File: src/rtl/cpu_ctl_pkg.sv
// Shared definitions for the hardwired control sequencer: opcodes, T-state codes,
// instruction classes and the dp_ctl strobe index map.
package cpu_ctl_pkg;

  localparam logic [4:0] OP_LD   = 5'b00000;
  localparam logic [4:0] OP_LDI  = 5'b00001;
  localparam logic [4:0] OP_ST   = 5'b00010;
  localparam logic [4:0] OP_ADD  = 5'b00011;
  localparam logic [4:0] OP_SUB  = 5'b00100;
  localparam logic [4:0] OP_AND  = 5'b00101;
  localparam logic [4:0] OP_OR   = 5'b00110;
  localparam logic [4:0] OP_ROR  = 5'b00111;
  localparam logic [4:0] OP_ROL  = 5'b01000;
  localparam logic [4:0] OP_SHR  = 5'b01001;
  localparam logic [4:0] OP_SHRA = 5'b01010;
  localparam logic [4:0] OP_SHL  = 5'b01011;
  localparam logic [4:0] OP_ADDI = 5'b01100;
  localparam logic [4:0] OP_ANDI = 5'b01101;
  localparam logic [4:0] OP_ORI  = 5'b01110;
  localparam logic [4:0] OP_DIV  = 5'b01111;
  localparam logic [4:0] OP_MUL  = 5'b10000;
  localparam logic [4:0] OP_NEG  = 5'b10001;
  localparam logic [4:0] OP_NOT  = 5'b10010;
  localparam logic [4:0] OP_BR   = 5'b10011;
  localparam logic [4:0] OP_JR   = 5'b10100;
  localparam logic [4:0] OP_JAL  = 5'b10101;
  localparam logic [4:0] OP_IN   = 5'b10110;
  localparam logic [4:0] OP_OUT  = 5'b10111;
  localparam logic [4:0] OP_MFHI = 5'b11000;
  localparam logic [4:0] OP_MFLO = 5'b11001;
  localparam logic [4:0] OP_NOP  = 5'b11010;
  localparam logic [4:0] OP_HALT = 5'b11011;

  localparam logic [4:0] ALU_ADD = OP_ADD;

  // T0..T7 encode their step number so state[2:0] is the step and state[3] marks idle states.
  typedef enum logic [3:0] {
    T0      = 4'd0,
    T1      = 4'd1,
    T2      = 4'd2,
    T3      = 4'd3,
    T4      = 4'd4,
    T5      = 4'd5,
    T6      = 4'd6,
    T7      = 4'd7,
    S_RST   = 4'd8,
    S_PAUSE = 4'd9,
    S_HALT  = 4'd10
  } state_e;

  typedef enum logic [3:0] {
    C_ALU_R, C_ALU_I, C_UNARY, C_MULDIV, C_LD, C_LDI, C_ST, C_BR,
    C_JR, C_JAL, C_IN, C_OUT, C_MFHI, C_MFLO, C_NOP, C_HALT
  } ins_class_e;

  localparam int unsigned DP_PC_OUT     = 0;
  localparam int unsigned DP_PC_IN      = 1;
  localparam int unsigned DP_INC_PC     = 2;
  localparam int unsigned DP_MAR_IN     = 3;
  localparam int unsigned DP_MDR_IN     = 4;
  localparam int unsigned DP_MDR_OUT    = 5;
  localparam int unsigned DP_MEM_READ   = 6;
  localparam int unsigned DP_MEM_WRITE  = 7;
  localparam int unsigned DP_IR_IN      = 8;
  localparam int unsigned DP_Y_IN       = 9;
  localparam int unsigned DP_Z_IN       = 10;
  localparam int unsigned DP_Z_LO_OUT   = 11;
  localparam int unsigned DP_Z_HI_OUT   = 12;
  localparam int unsigned DP_HI_IN      = 13;
  localparam int unsigned DP_LO_IN      = 14;
  localparam int unsigned DP_HI_OUT     = 15;
  localparam int unsigned DP_LO_OUT     = 16;
  localparam int unsigned DP_C_OUT      = 17;
  localparam int unsigned DP_CON_IN     = 18;
  localparam int unsigned DP_INPORT_OUT = 19;
  localparam int unsigned DP_OUTPORT_IN = 20;
  localparam int unsigned DP_SPARE      = 21;
  localparam int unsigned DP_WIDTH      = 22;

endpackage

File: src/rtl/ctl_class_decode.sv
// Combinational opcode decode into an instruction class and the T-step on which that
// instruction finishes.
module ctl_class_decode
  import cpu_ctl_pkg::*;
(
  input  logic [4:0]  opcode,
  output ins_class_e  ins_class,
  output logic [2:0]  last_step
);

  always_comb begin
    ins_class = C_NOP;
    last_step = 3'd2;
    case (opcode)
      OP_ADD, OP_SUB, OP_AND, OP_OR, OP_ROR, OP_ROL, OP_SHR, OP_SHRA, OP_SHL: begin
        ins_class = C_ALU_R;
        last_step = 3'd5;
      end
      OP_ADDI, OP_ANDI, OP_ORI: begin
        ins_class = C_ALU_I;
        last_step = 3'd5;
      end
      OP_NEG, OP_NOT: begin
        ins_class = C_UNARY;
        last_step = 3'd4;
      end
      OP_MUL, OP_DIV: begin
        ins_class = C_MULDIV;
        last_step = 3'd6;
      end
      OP_LD:   begin ins_class = C_LD;   last_step = 3'd7; end
      OP_LDI:  begin ins_class = C_LDI;  last_step = 3'd5; end
      OP_ST:   begin ins_class = C_ST;   last_step = 3'd7; end
      OP_BR:   begin ins_class = C_BR;   last_step = 3'd6; end
      OP_JR:   begin ins_class = C_JR;   last_step = 3'd3; end
      OP_JAL:  begin ins_class = C_JAL;  last_step = 3'd4; end
      OP_IN:   begin ins_class = C_IN;   last_step = 3'd3; end
      OP_OUT:  begin ins_class = C_OUT;  last_step = 3'd3; end
      OP_MFHI: begin ins_class = C_MFHI; last_step = 3'd3; end
      OP_MFLO: begin ins_class = C_MFLO; last_step = 3'd3; end
      OP_HALT: begin ins_class = C_HALT; last_step = 3'd3; end
      default: begin ins_class = C_NOP;  last_step = 3'd2; end
    endcase
  end

endmodule

File: src/rtl/control_sequencer.sv
// Hardwired T-state control unit: fetch in T0-T2, class-specific execute in T3-T7,
// Moore outputs decoded from the state register, ir and con_ff.
module control_sequencer
  import cpu_ctl_pkg::*;
(
  input  logic                clock,
  input  logic                reset_n,
  input  logic                stop,
  input  logic [31:0]         ir,
  input  logic                con_ff,
  output logic [5:0]          reg_sel,
  output logic [DP_WIDTH-1:0] dp_ctl,
  output logic [4:0]          alu_op,
  output logic                run
);

  state_e     state_q, state_d;
  ins_class_e ins_class;
  logic [2:0] last_step;
  logic       gra, grb, grc, r_in, r_out, ba_out;
  logic [DP_WIDTH-1:0] dp;

  // Register fields are consumed by the select/encode stage, not here.
  logic unused_ir;
  assign unused_ir = ^ir[26:0];

  ctl_class_decode u_decode (
    .opcode    (ir[31:27]),
    .ins_class (ins_class),
    .last_step (last_step)
  );

  always_ff @(posedge clock) begin
    if (!reset_n) state_q <= S_RST;
    else          state_q <= state_d;
  end

  always_comb begin
    state_d = state_q;
    case (state_q)
      S_RST:   state_d = T0;
      S_PAUSE: state_d = stop ? S_PAUSE : T0;
      S_HALT:  state_d = S_HALT;
      default: begin
        if (state_q == T3 && ins_class == C_HALT) begin
          state_d = S_HALT;
        end else if (state_q[2:0] == last_step) begin
          state_d = stop ? S_PAUSE : T0;
        end else begin
          state_d = state_e'(state_q + 4'd1);
        end
      end
    endcase
  end

  always_comb begin
    gra = 1'b0; grb = 1'b0; grc = 1'b0; r_in = 1'b0; r_out = 1'b0; ba_out = 1'b0;
    dp     = '0;
    alu_op = 5'd0;
    case (state_q)
      T0: begin
        dp[DP_PC_OUT] = 1'b1; dp[DP_MAR_IN] = 1'b1; dp[DP_INC_PC] = 1'b1; dp[DP_Z_IN] = 1'b1;
      end
      T1: begin
        dp[DP_Z_LO_OUT] = 1'b1; dp[DP_PC_IN] = 1'b1; dp[DP_MEM_READ] = 1'b1;
        dp[DP_MDR_IN] = 1'b1;
      end
      T2: begin
        dp[DP_MDR_OUT] = 1'b1; dp[DP_IR_IN] = 1'b1;
      end
      T3, T4, T5, T6, T7: begin
        case (ins_class)
          C_ALU_R: case (state_q)
            T3: begin grb = 1'b1; r_out = 1'b1; dp[DP_Y_IN] = 1'b1; end
            T4: begin grc = 1'b1; r_out = 1'b1; dp[DP_Z_IN] = 1'b1; alu_op = ir[31:27]; end
            T5: begin dp[DP_Z_LO_OUT] = 1'b1; gra = 1'b1; r_in = 1'b1; end
            default: ;
          endcase
          C_ALU_I: case (state_q)
            T3: begin grb = 1'b1; r_out = 1'b1; dp[DP_Y_IN] = 1'b1; end
            T4: begin dp[DP_C_OUT] = 1'b1; dp[DP_Z_IN] = 1'b1; alu_op = ir[31:27]; end
            T5: begin dp[DP_Z_LO_OUT] = 1'b1; gra = 1'b1; r_in = 1'b1; end
            default: ;
          endcase
          C_UNARY: case (state_q)
            T3: begin grb = 1'b1; r_out = 1'b1; dp[DP_Z_IN] = 1'b1; alu_op = ir[31:27]; end
            T4: begin dp[DP_Z_LO_OUT] = 1'b1; gra = 1'b1; r_in = 1'b1; end
            default: ;
          endcase
          C_MULDIV: case (state_q)
            T3: begin gra = 1'b1; r_out = 1'b1; dp[DP_Y_IN] = 1'b1; end
            T4: begin grb = 1'b1; r_out = 1'b1; dp[DP_Z_IN] = 1'b1; alu_op = ir[31:27]; end
            T5: begin dp[DP_Z_LO_OUT] = 1'b1; dp[DP_LO_IN] = 1'b1; end
            T6: begin dp[DP_Z_HI_OUT] = 1'b1; dp[DP_HI_IN] = 1'b1; end
            default: ;
          endcase
          // ld, ldi and st share the base+offset address computation through T5.
          C_LD, C_LDI, C_ST: case (state_q)
            T3: begin grb = 1'b1; ba_out = 1'b1; dp[DP_Y_IN] = 1'b1; end
            T4: begin dp[DP_C_OUT] = 1'b1; dp[DP_Z_IN] = 1'b1; alu_op = ALU_ADD; end
            T5: begin
              dp[DP_Z_LO_OUT] = 1'b1;
              if (ins_class == C_LDI) begin gra = 1'b1; r_in = 1'b1; end
              else                    dp[DP_MAR_IN] = 1'b1;
            end
            T6: begin
              dp[DP_MDR_IN] = 1'b1;
              if (ins_class == C_LD) dp[DP_MEM_READ] = 1'b1;
              else begin gra = 1'b1; r_out = 1'b1; end
            end
            T7: begin
              if (ins_class == C_LD) begin
                dp[DP_MDR_OUT] = 1'b1; gra = 1'b1; r_in = 1'b1;
              end else begin
                dp[DP_MEM_WRITE] = 1'b1;
              end
            end
            default: ;
          endcase
          C_BR: case (state_q)
            T3: begin gra = 1'b1; r_out = 1'b1; dp[DP_CON_IN] = 1'b1; end
            T4: begin dp[DP_PC_OUT] = 1'b1; dp[DP_Y_IN] = 1'b1; end
            T5: begin dp[DP_C_OUT] = 1'b1; dp[DP_Z_IN] = 1'b1; alu_op = ALU_ADD; end
            T6: begin dp[DP_Z_LO_OUT] = 1'b1; dp[DP_PC_IN] = con_ff; end
            default: ;
          endcase
          C_JR: if (state_q == T3) begin gra = 1'b1; r_out = 1'b1; dp[DP_PC_IN] = 1'b1; end
          C_JAL: case (state_q)
            T3: begin grb = 1'b1; r_in = 1'b1; dp[DP_PC_OUT] = 1'b1; end
            T4: begin gra = 1'b1; r_out = 1'b1; dp[DP_PC_IN] = 1'b1; end
            default: ;
          endcase
          C_IN:   if (state_q == T3) begin gra = 1'b1; r_in = 1'b1; dp[DP_INPORT_OUT] = 1'b1; end
          C_OUT:  if (state_q == T3) begin gra = 1'b1; r_out = 1'b1; dp[DP_OUTPORT_IN] = 1'b1; end
          C_MFHI: if (state_q == T3) begin gra = 1'b1; r_in = 1'b1; dp[DP_HI_OUT] = 1'b1; end
          C_MFLO: if (state_q == T3) begin gra = 1'b1; r_in = 1'b1; dp[DP_LO_OUT] = 1'b1; end
          default: ;
        endcase
      end
      default: ;
    endcase
  end

  assign reg_sel = {gra, grb, grc, r_in, r_out, ba_out};
  assign dp_ctl  = dp;
  assign run     = ~state_q[3];

endmodule

File: config.mk
export PLATFORM = ihp-sg13g2
export DESIGN_NAME = control_sequencer
export DESIGN_NICKNAME = d
export VERILOG_FILES = /design/src/rtl/cpu_ctl_pkg.sv /design/src/rtl/ctl_class_decode.sv /design/src/rtl/control_sequencer.sv
export SDC_FILE = /design/constraint.sdc
export NUM_CORES = 1
export LEC_CHECK = 0
export ABC_CLOCK_PERIOD_IN_PS = 1500
export BUFFER_PORTS_ARGS = -buffer_cell sg13g2_buf_2
export CORE_MARGIN = 25
export CORE_UTILIZATION = 50
export DETAILED_ROUTE_END_ITERATION = 10
export GPL_TIMING_DRIVEN = 0
export PLACE_DENSITY = 0.92
export RECOVER_POWER = 25
export SLEW_MARGIN = 15
export SYNTH_ARGS = -nofsm -noshare
export SYNTH_HDL_FRONTEND = slang
export SYNTH_HIERARCHICAL = 1
export SYNTH_SLANG_ARGS = --single-unit
File: constraint.sdc
create_clock -name clock -period 1.5 [get_ports clock]
set_input_delay 0.075 -clock clock [delete_from_list [all_inputs] [get_ports clock]]
set_output_delay 0.075 -clock clock [all_outputs]
set_load 0.05 [all_outputs]
==> results by group, run 1 <==
Floorplanning
  • Core Area: 4290 µm²
  • DIE WIDTH: 117 µm
  • Die Y: 117 µm
  • Starting density of the core: 52.7%
  • N_taps: 0
  • Core Rows: 17
  • I/O pin total: 70
  • Die Area: 13,700 µm²

Synth
  • Mux cell area share after synthesis: 2.41%
  • Syn Area/Cell: 11.0 µm²
  • Post-synthesis simple-gate area fraction: 45.8%
  • Yosys top cell by area: o21ai_1
  • Post-synthesis instance area: 2260 µm²
  • Ys Warns: 4
  • Netlist cell types: 32
  • Sequential fraction of the synthesis area: 8.68%
  • Post-synthesis cell count: 206
  • XOR/XNOR Fraction of Synth Area: 4.50%
  • Largest family of logic cells by synthesized area: simple AND/OR/NAND/NOR gates
  • Compound-cell area share of the yosys netlist: 20.1%
  • Primary FF master, synth: dfrbpq_1
  • Register bit total from synthesis: 4
  • Top cells by area, synth: o21ai_1 9.2%, dfrbpq_1 8.7%, nand3_1 6.8%, nor2_1 6.1%, buf_16 6.0%
  • Share of the synthesized area in the top cell type: 9.24%

Timing
  • Worst Setup Slack, final: -185 ps
  • Max-fanout violation count: 0
  • Max Fclk: 594 MHz
  • Tmin final: 1680 ps
  • Setup Viol. Count Final: 22
  • Rel. slew slack: 89.0%
  • Final hold violations: 0
  • Max Slew Vio Count: 0
  • Clock skew: 3.64 ps
  • RSZ-0062 raised after global routing: yes
  • Worst-Margin Slew: 275 ps
  • Tcrit/Tclk final: 112%

Worst hold path
  • Hold Crit Class: in -> reg

GRT
  • First-pass GRT wire length: 11.2 mm
  • GRT overflow: 0
  • Overall Global Routing Usage: 7.09%
  • Largest net degree at the start of global routing: 9
  • Initial antenna violation count: 0
  • Vias in the first global route: 1,707

Pwr
  • Clock power share: 8.3%
  • Max IR drop VDD: 0.00182 V
  • Reg power frac: 20.5%
  • P_sw: 368 µW
  • Combinational share of power: 71.3%
  • P_leak: 0.0775 µW
  • Switch share: 45.3%
  • Cell Pwr Density: 210 nW/µm²
  • Internal power: 445 µW

Route
  • Antenna viol nets, final: 0
  • Drt via density: 7.24
  • Total wire length: 10.3 mm
  • DRT Pass-1 Iters: 4
  • Drt drc: 0
  • Drt wl/cell: 32.4 µm
  • Iter 0 DRT Violations: 392
  • Vias: 2,296

Critical path
  • CP Data Arrival Time: 1610 ps
  • Crit path launch type: input port
  • Crit. End Element: output port
  • Critical path data required time: 1420 ps
  • Setup CP Type: in -> out
  • Largest fanout on the critical path: 7

Cells and area
  • Seq. cell area: 200 µm²
  • Fillers: 131
  • Area of the multi-input gates: 1780 µm²
  • Largest Register: state_q
  • Largest register FFs: 4
  • Final non-filler cell total: 317
  • Final instance area: 3860 µm²
  • Ant diodes: 0
  • NumNets Final: 355
  • Largest registers: state_q (4)
  • Share of cells above drive strength 1: 37.9%
  • Syn-to-layout area delta: 71.1%
  • Final Util: 90.1%

Run status
  • Violated checks: negative setup slack
  • Status: finished, violations left

Clock tree
  • Hold_buf cts: 0
  • Clk sinks: 4
  • H-tree depth: 1
  • Root Driver: buf_2
  • Clock latency on the worst-skew pair: 140 ps
  • TritonCTS Buffers: 3
  • CTS tree: built
  • Worst-path clk slew: 30 ps
  • Max Root-Sink Buffers: 2

Placement
  • Placed Cells: 264
  • Port buffer count: 41
  • DP Area: 2770 µm²
  • DPL Wire Length: 4.86 mm
  • Gp weighted congestion: 0.540

Run
  • Max Cap Violations: 0
==> path summary, 6_finish.rpt <==
path	start	endpoint	slack, ps	depth (start not counted)
hold / removal	reset_n	state_q[1]	120	3
setup reg to reg	state_q[0]	state_q[0]	220	8
setup / recovery	ir[30]	dp_ctl[17]	-180	16
hold reg to reg	state_q[0]	state_q[1]	500	4
==> kinds of logic after synthesis <==
group,after synthesis
simple gates,115
compound gates,45
buf+inv,30
xor+xnor,7
flops,4
mux,3
other cells,2
==> per-layer routing <==
metal   share of wire, %  vias to the layer above  GRT usage [%]  wire length (µm)
Metal1                 -                      936              -                 -
Metal2                42                     1046           20.3              4270
Metal3                36                      296           8.99              3700
Metal4                22                       18          0.541              2240
Metal5              0.52                        -              0                53
==> power groups by stage <==
stage / Combinational, µW / Sequential (µW) / Clock, µW
2_1_floorplan: 289 / 165 / 0
3_3_place_gp: 375 / 165 / 0
3_5_place_dp: 390 / 166 / 0
4_1_cts: 446 / 165 / 64.7
5_1_grt: 605 / 167 / 74.3
6_report: 579 / 166 / 67.2
==> layout by cell type, fill, tap and decap left out <==
cell and instances:
nor2_1 15, nand2b_1 6, nor2b_1 4, nor4_2 3
a21oi_1 6, nand3_1 17, tiehi 4, a21oi_2 2
nand3b_1 2, tielo 1, or3_1 1, a21o_1 4
a21o_2 1, buf_2 34, mux2_1 3, buf_16 7
dfrbpq_1 2, nand2_2 8, dfrbpq_2 2, nor3_1 5
nor3_2 7, a22oi_1 6, inv_1 5, buf_4 12
xnor2_1 6, buf_8 27, nand4_1 5, inv_4 1
buf_1 49, xor2_1 1, nor4_1 3, and2_1 9
nand2_1 14, nor2b_2 6, or2_1 3, a221oi_1 3
nor2_2 7, inv_2 3, o21ai_1 23
==> cell usage after synthesis (all sizes together) (8+ instances only) <==
cell	n
nand3	17
nor3	12
nor2b	10
nand2	22
buf	21
nor2	22
and2	9
a21oi	8
inv	9
o21ai	23
==> area by class of cell <==
class / count / area share (%)
plain buffers: 18 / 9.48
clock buffers: 3 / 0.704
inverters: 9 / 1.55
multi-input cells: 170 / 46.0
flip-flops and latches: 4 / 5.16
tie cells: 5 / 0.939
repair buffers: 108 / 36.2
==> stage by stage <==
step | setup slack (ps) | setup TNS [ps] | total power (µW) | hold WS (ps)
after floorplan | 77.1 | 0 | 454 | 157
after global placement | -87.5 | -273 | 540 | 247
after detailed placement | -378 | -3720 | 556 | 247
after CTS | -24.8 | -24.8 | 675 | 105
after global routing | -257 | -3520 | 846 | 105
final | -185 | -1580 | 813 | 118
==> critical path: stages <==
cell      delay [ps]
buf_16            60
buf_16            70
buf_16            70
or2_1            130
nand2b_1         120
a22oi_1          160
buf_2            130
buf_2             80
nand2_2           70
buf_8             90
buf_4             80
buf_8             80
nor2_2            70
o21ai_1          110
a21oi_2          100
buf_8            110
==> what timing repair did <==
item / 4_1_cts / 5_1_grt
endpoints found under the setup margin: 24 / 28
resized for setup: 44 / 75
gates cloned: 0 / 0
setup buffers: 19 / 34
pin swaps: 14 / 26
Power figures use the tool's default switching activity.
==> run 2, diff against run 1 <==
--- a/config.mk
+++ b/config.mk
@@ -13,6 +13,7 @@
 export GPL_TIMING_DRIVEN = 0
 export PLACE_DENSITY = 0.92
 export RECOVER_POWER = 25
+export SKIP_CTS_REPAIR_TIMING = 1
 export SLEW_MARGIN = 15
 export SYNTH_ARGS = -nofsm -noshare
 export SYNTH_HDL_FRONTEND = slang
==> constraint.sdc (replaced) <==
create_clock -name clock -period 1.5 [get_ports clock]
set_input_delay 0.075 -clock clock [delete_from_list [all_inputs] [get_ports clock]]
set_output_delay 0.075 -clock clock [all_outputs]
set_load 0.005 [all_outputs]
==> run 2 against run 1 <==
- the run still ends with negative setup slack unresolved
- clock power shrank 4.2%
- power is 21% lower
- worst hold slack lost 2.9 ps
- critical path type unchanged
- largest power group unchanged
==> results by group, run 2 (synthesis gave the netlist of run 1 again) <==
Run status
  • Status: finished, violations left
  • Violated checks: negative setup slack

Floorplanning
  • N_taps: 0
  • Core Area: 4290 µm²
  • Starting density of the core: 52.7%
  • DIE WIDTH: 117 µm
  • Die Area: 13,700 µm²
  • Core Rows: 17
  • I/O pin total: 70
  • Die Y: 117 µm

Cells and area
  • Seq. cell area: 196 µm²
  • Share of cells above drive strength 1: 31.4%
  • Syn-to-layout area delta: 45.0%
  • Area of the multi-input gates: 1700 µm²
  • Commonest non-fill, non-tap cell in the layout: buf_2
  • Fillers: 189
  • Final Util: 76.4%
  • Largest register FFs: 4
  • Largest registers: state_q (4)
  • Commonest non-fill, non-tap cells in the layout: 48 x buf_2, 39 x buf_1, 23 x o21ai_1
  • NumNets Final: 334
  • Largest Register: state_q
  • Ant diodes: 0

Timing
  • Max Fclk: 616 MHz
  • Setup TNS: -610 ps
  • Setup Viol. Count Final: 10
  • Worst hold margin: 115 ps
  • Max-fanout violation count: 0
  • Tcrit/Tclk final: 108%
  • Worst-Margin Slew: 256 ps
  • Rel. slew slack: 89.8%
  • Clock skew: 3.29 ps
  • Max Slew Vio Count: 0
  • RSZ-0062 raised after global routing: yes
  • Tmin final: 1620 ps
  • Final hold violations: 0
  • Worst Setup Slack, final: -123 ps

Run
  • Max Cap Violations: 0

Clock tree
  • Root Driver: buf_2
  • Clock latency on the worst-skew pair: 130 ps
  • Clk sinks: 4
  • CTS tree: built
  • Worst-path clk slew: 30 ps
  • TritonCTS Buffers: 3
  • Max Root-Sink Buffers: 2
  • H-tree depth: 1

Route
  • Drt drc: 0
  • Total wire length: 7.66 mm
  • Drt via density: 6.42
  • Metal3 wire length: 3.02 mm
  • Iter 0 DRT Violations: 278
  • Antenna viol nets, final: 0
  • Vias: 1,900
  • Metal4 WL: 900 µm
  • WL Metal2: 3.72 mm
  • Drt wl/cell: 25.9 µm
  • DRT Pass-1 Iters: 4

Placement
  • Port buffer count: 41
  • Pre-CTS WS: -282 ps
  • DPL Wire Length: 4.88 mm
  • Gp weighted congestion: 0.540

Pwr
  • Max IR drop VDD: 0.00168 V
  • P_leak: 0.0966 µW
  • Cell Pwr Density: 196 nW/µm²

GRT
  • Vias in the first global route: 1,541
  • Overall Global Routing Usage: 5.68%
  • Initial antenna violation count: 0
  • First-pass GRT wire length: 9.28 mm
  • Largest net degree at the start of global routing: 9
  • GRT overflow: 0

Critical path
  • Crit path launch type: input port
  • Largest fanout on the critical path: 6
  • Critical path data required time: 1420 ps
  • Setup CP Type: in -> out
  • Crit. End Element: output port
  • CP Data Arrival Time: 1550 ps

Worst hold path
  • Hold Crit Class: in -> reg
==> run 2: cell count changes in the layout (fill, tap and decap cells not counted), sizes merged <==
cell	before	now
buf	129	108
==> run 2: final cells by class <==
type                            instances  area share [%]
Multi-Input combinational cell        170            51.8
Inverter                                9            1.61
Clock buffer                            3           0.831
Tie cell                                5            1.11
Sequential cell                         4            5.98
Buffer                                 19            11.1
Timing Repair Buffer                   86            27.5
==> run 2: stage by stage <==
| step | instances | instance area [µm²] | total power [µW] |
|---|---|---|---|
| floorplan | 209 | 2280 | 379 |
| global placement | 250 | 2650 | 463 |
| detailed placement | 264 | 2750 | 481 |
| CTS | 267 | 2780 | 546 |
| global route | 296 | 3270 | 677 |
| finish | 296 | 3270 | 641 |
==> run 2: critical path, cell delays in order <==
cell	delay, ps
buf_16	60
buf_16	70
buf_16	70
or2_1	130
nand2b_1	110
a22oi_1	230
buf_1	140
nand2_2	100
xnor2_1	140
nor4_2	210
or3_1	140
buf_2	70
==> run 2: metal layers <==
layer / up-vias / share of wire [%] / track usage, %
Metal2: 847 / 49 / 15.0
Metal4: 2 / 12 / 0.0677
Metal3: 166 / 39 / 8.42
Metal5: - / 0.20 / 0
Metal1: 885 / - / -
==> run 2: path summary, 6_finish.rpt <==
check / slack [ps] / depth (start not counted) / from / end
hold / removal: 120 / 2 / reset_n / state_q[3]
hold reg to reg: 470 / 3 / state_q[2] / state_q[2]
setup reg to reg: 140 / 7 / state_q[1] / state_q[1]
setup / recovery: -120 / 12 / ir[30] / dp_ctl[10]
==> run 2: power breakdown <==
group | internal, µW | switching, µW | total (µW)
clock | 39.0 | 25.4 | 64.4
sequential | 159 | 6.12 | 165
combinational | 198 | 213 | 412
==> run 3, diff against run 2 <==
--- a/config.mk
+++ b/config.mk
@@ -11,7 +11,7 @@
 export CORE_UTILIZATION = 50
 export DETAILED_ROUTE_END_ITERATION = 10
 export GPL_TIMING_DRIVEN = 0
-export PLACE_DENSITY = 0.92
+export PLACE_DENSITY = 0.91
 export RECOVER_POWER = 25
 export SKIP_CTS_REPAIR_TIMING = 1
 export SLEW_MARGIN = 15
==> run 3 against run 2 <==
- the flow still finishes with violations (negative setup slack)
- sequential share of layout area shrank 0.11 points
- setup slack gained 27 ps
- highest routed layer unchanged
- sequential power is essentially flat
- cell count grew 0.68%
- combinational power grew 4%
- clock skew shrank 2.3 ps
- non-clock buffer count grew 2
- routed wire length shrank 0.34%
==> results by group, run 3 (synthesis gave the netlist of run 1 again) <==
Route
  • Total wire length: 7.64 mm
  • Drt via density: 6.52
  • Drt wl/cell: 25.6 µm
  • Drt drc: 0
  • Antenna viol nets, final: 0
  • Iter 0 DRT Violations: 305
  • DRT Pass-1 Iters: 4
  • Vias: 1,942

Pwr
  • Cell Pwr Density: 197 nW/µm²
  • Max IR drop VDD: 0.00207 V
  • P_leak: 0.0963 µW

Run status
  • Status: finished, violations left
  • Violated checks: negative setup slack

GRT
  • First-pass GRT wire length: 9.50 mm
  • Initial antenna violation count: 0
  • Overall Global Routing Usage: 5.78%
  • GRT overflow: 0
  • Largest net degree at the start of global routing: 9
  • Vias in the first global route: 1,560

Timing
  • Worst-Margin Slew: 282 ps
  • Final hold violations: 0
  • Rel. slew slack: 88.8%
  • Max Fclk: 626 MHz
  • RSZ-0062 raised after global routing: yes
  • Setup Viol. Count Final: 9
  • Worst Setup Slack, final: -96.4 ps
  • Tcrit/Tclk final: 106%
  • Clock skew: 1.00 ps
  • Max Slew Vio Count: 0
  • Tmin final: 1600 ps
  • Setup TNS: -323 ps
  • Max-fanout violation count: 0

Critical path
  • CP Data Arrival Time: 1520 ps
  • Critical path data required time: 1420 ps
  • Crit. End Element: output port
  • Setup CP Type: in -> out
  • Largest fanout on the critical path: 8
  • Crit path launch type: input port

Cells and area
  • Largest registers: state_q (4)
  • Ant diodes: 0
  • NumNets Final: 336
  • Largest Register: state_q
  • Syn-to-layout area delta: 47.7%
  • Commonest non-fill, non-tap cell in the layout: buf_2
  • Fillers: 174
  • Largest register FFs: 4
  • Share of cells above drive strength 1: 33.2%
  • Commonest non-fill, non-tap cells in the layout: 51 x buf_2, 34 x buf_1, 23 x o21ai_1

Clock tree
  • Root Driver: buf_2
  • H-tree depth: 1
  • TritonCTS Buffers: 3
  • Worst-path clk slew: 30 ps
  • CTS tree: built
  • Max Root-Sink Buffers: 2
  • Clk sinks: 4
  • Clock latency on the worst-skew pair: 140 ps

Placement
  • DPL Wire Length: 4.83 mm
  • Pre-CTS WS: -311 ps
  • Port buffer count: 41
  • Gp weighted congestion: 0.561

Floorplanning
  • Core Area: 4290 µm²
  • I/O pin total: 70
  • Starting density of the core: 52.7%
  • Die Area: 13,700 µm²
  • Die Y: 117 µm
  • DIE WIDTH: 117 µm
  • N_taps: 0
  • Core Rows: 17

Worst hold path
  • Hold Crit Class: in -> reg

Run
  • Max Cap Violations: 0
run 3: cell types whose count changed in the layout (fill, tap and decap cells not counted), moves of 2 or more:
cell	before	now
buf_1	39	34
buf_2	48	51
buf_8	6	11
nor2_1	16	18
nor2_2	6	4
run 3: per-stage QoR:
stage / cell area, µm² / util (%) / total power (µW) / instances / hold slack (ps)
6_report: 3340 / 77.8 / 659 / 298 / 115
5_1_grt: 3340 / 77.8 / 696 / 298 / 116
4_1_cts: 2780 / 64.9 / 544 / 267 / 108
3_5_place_dp: 2750 / 64.2 / 479 / 264 / 247
3_3_place_gp: 2650 / 61.9 / 463 / 250 / 249
2_1_floorplan: 2280 / - / 379 / 209 / 157
run 3: layer usage:
metal	global-route usage, %	vias up	routed length, µm
Metal1	-	888	-
Metal3	8.29	183	3110
Metal4	0.102	8	908
Metal5	0	-	35
Metal2	15.6	863	3580
run 3: where the power goes:
part           switching (µW)  internal, µW
Sequential               6.09           159
Combinational             218           210
Clock                    26.5          39.0
Total                     250           408
run 3: area by class of cell:
class | count | area [µm²] | area share, %
timing repair buffer | 88 | 962 | 28.8
inverter | 9 | 54.4 | 1.63
buffer | 19 | 368 | 11.0
clock buffer | 3 | 27.2 | 0.816
multi-input combinational | 170 | 1690 | 50.7
sequential | 4 | 196 | 5.87
tie | 5 | 36.3 | 1.09
run 3: worst max-delay path: stages:
cell	delay, ps
buf_4	80
buf_16	70
buf_8	70
and2_1	110
a21oi_1	90
a22oi_1	210
buf_2	160
buf_8	80
nor2b_2	130
nor2_1	70
o21ai_1	60
a21o_1	140
nand3_1	80
buf_2	100
run 3: path summary, 6_finish.rpt:
kind / end / from / cells after the start / slack (ps)
max: reg_sel[1] / ir[27] / 14 / -100
min: state_q[3] / reset_n / 2 / 110
max reg2reg: state_q[0] / state_q[0] / 8 / 230
min reg2reg: state_q[2] / state_q[2] / 4 / 480
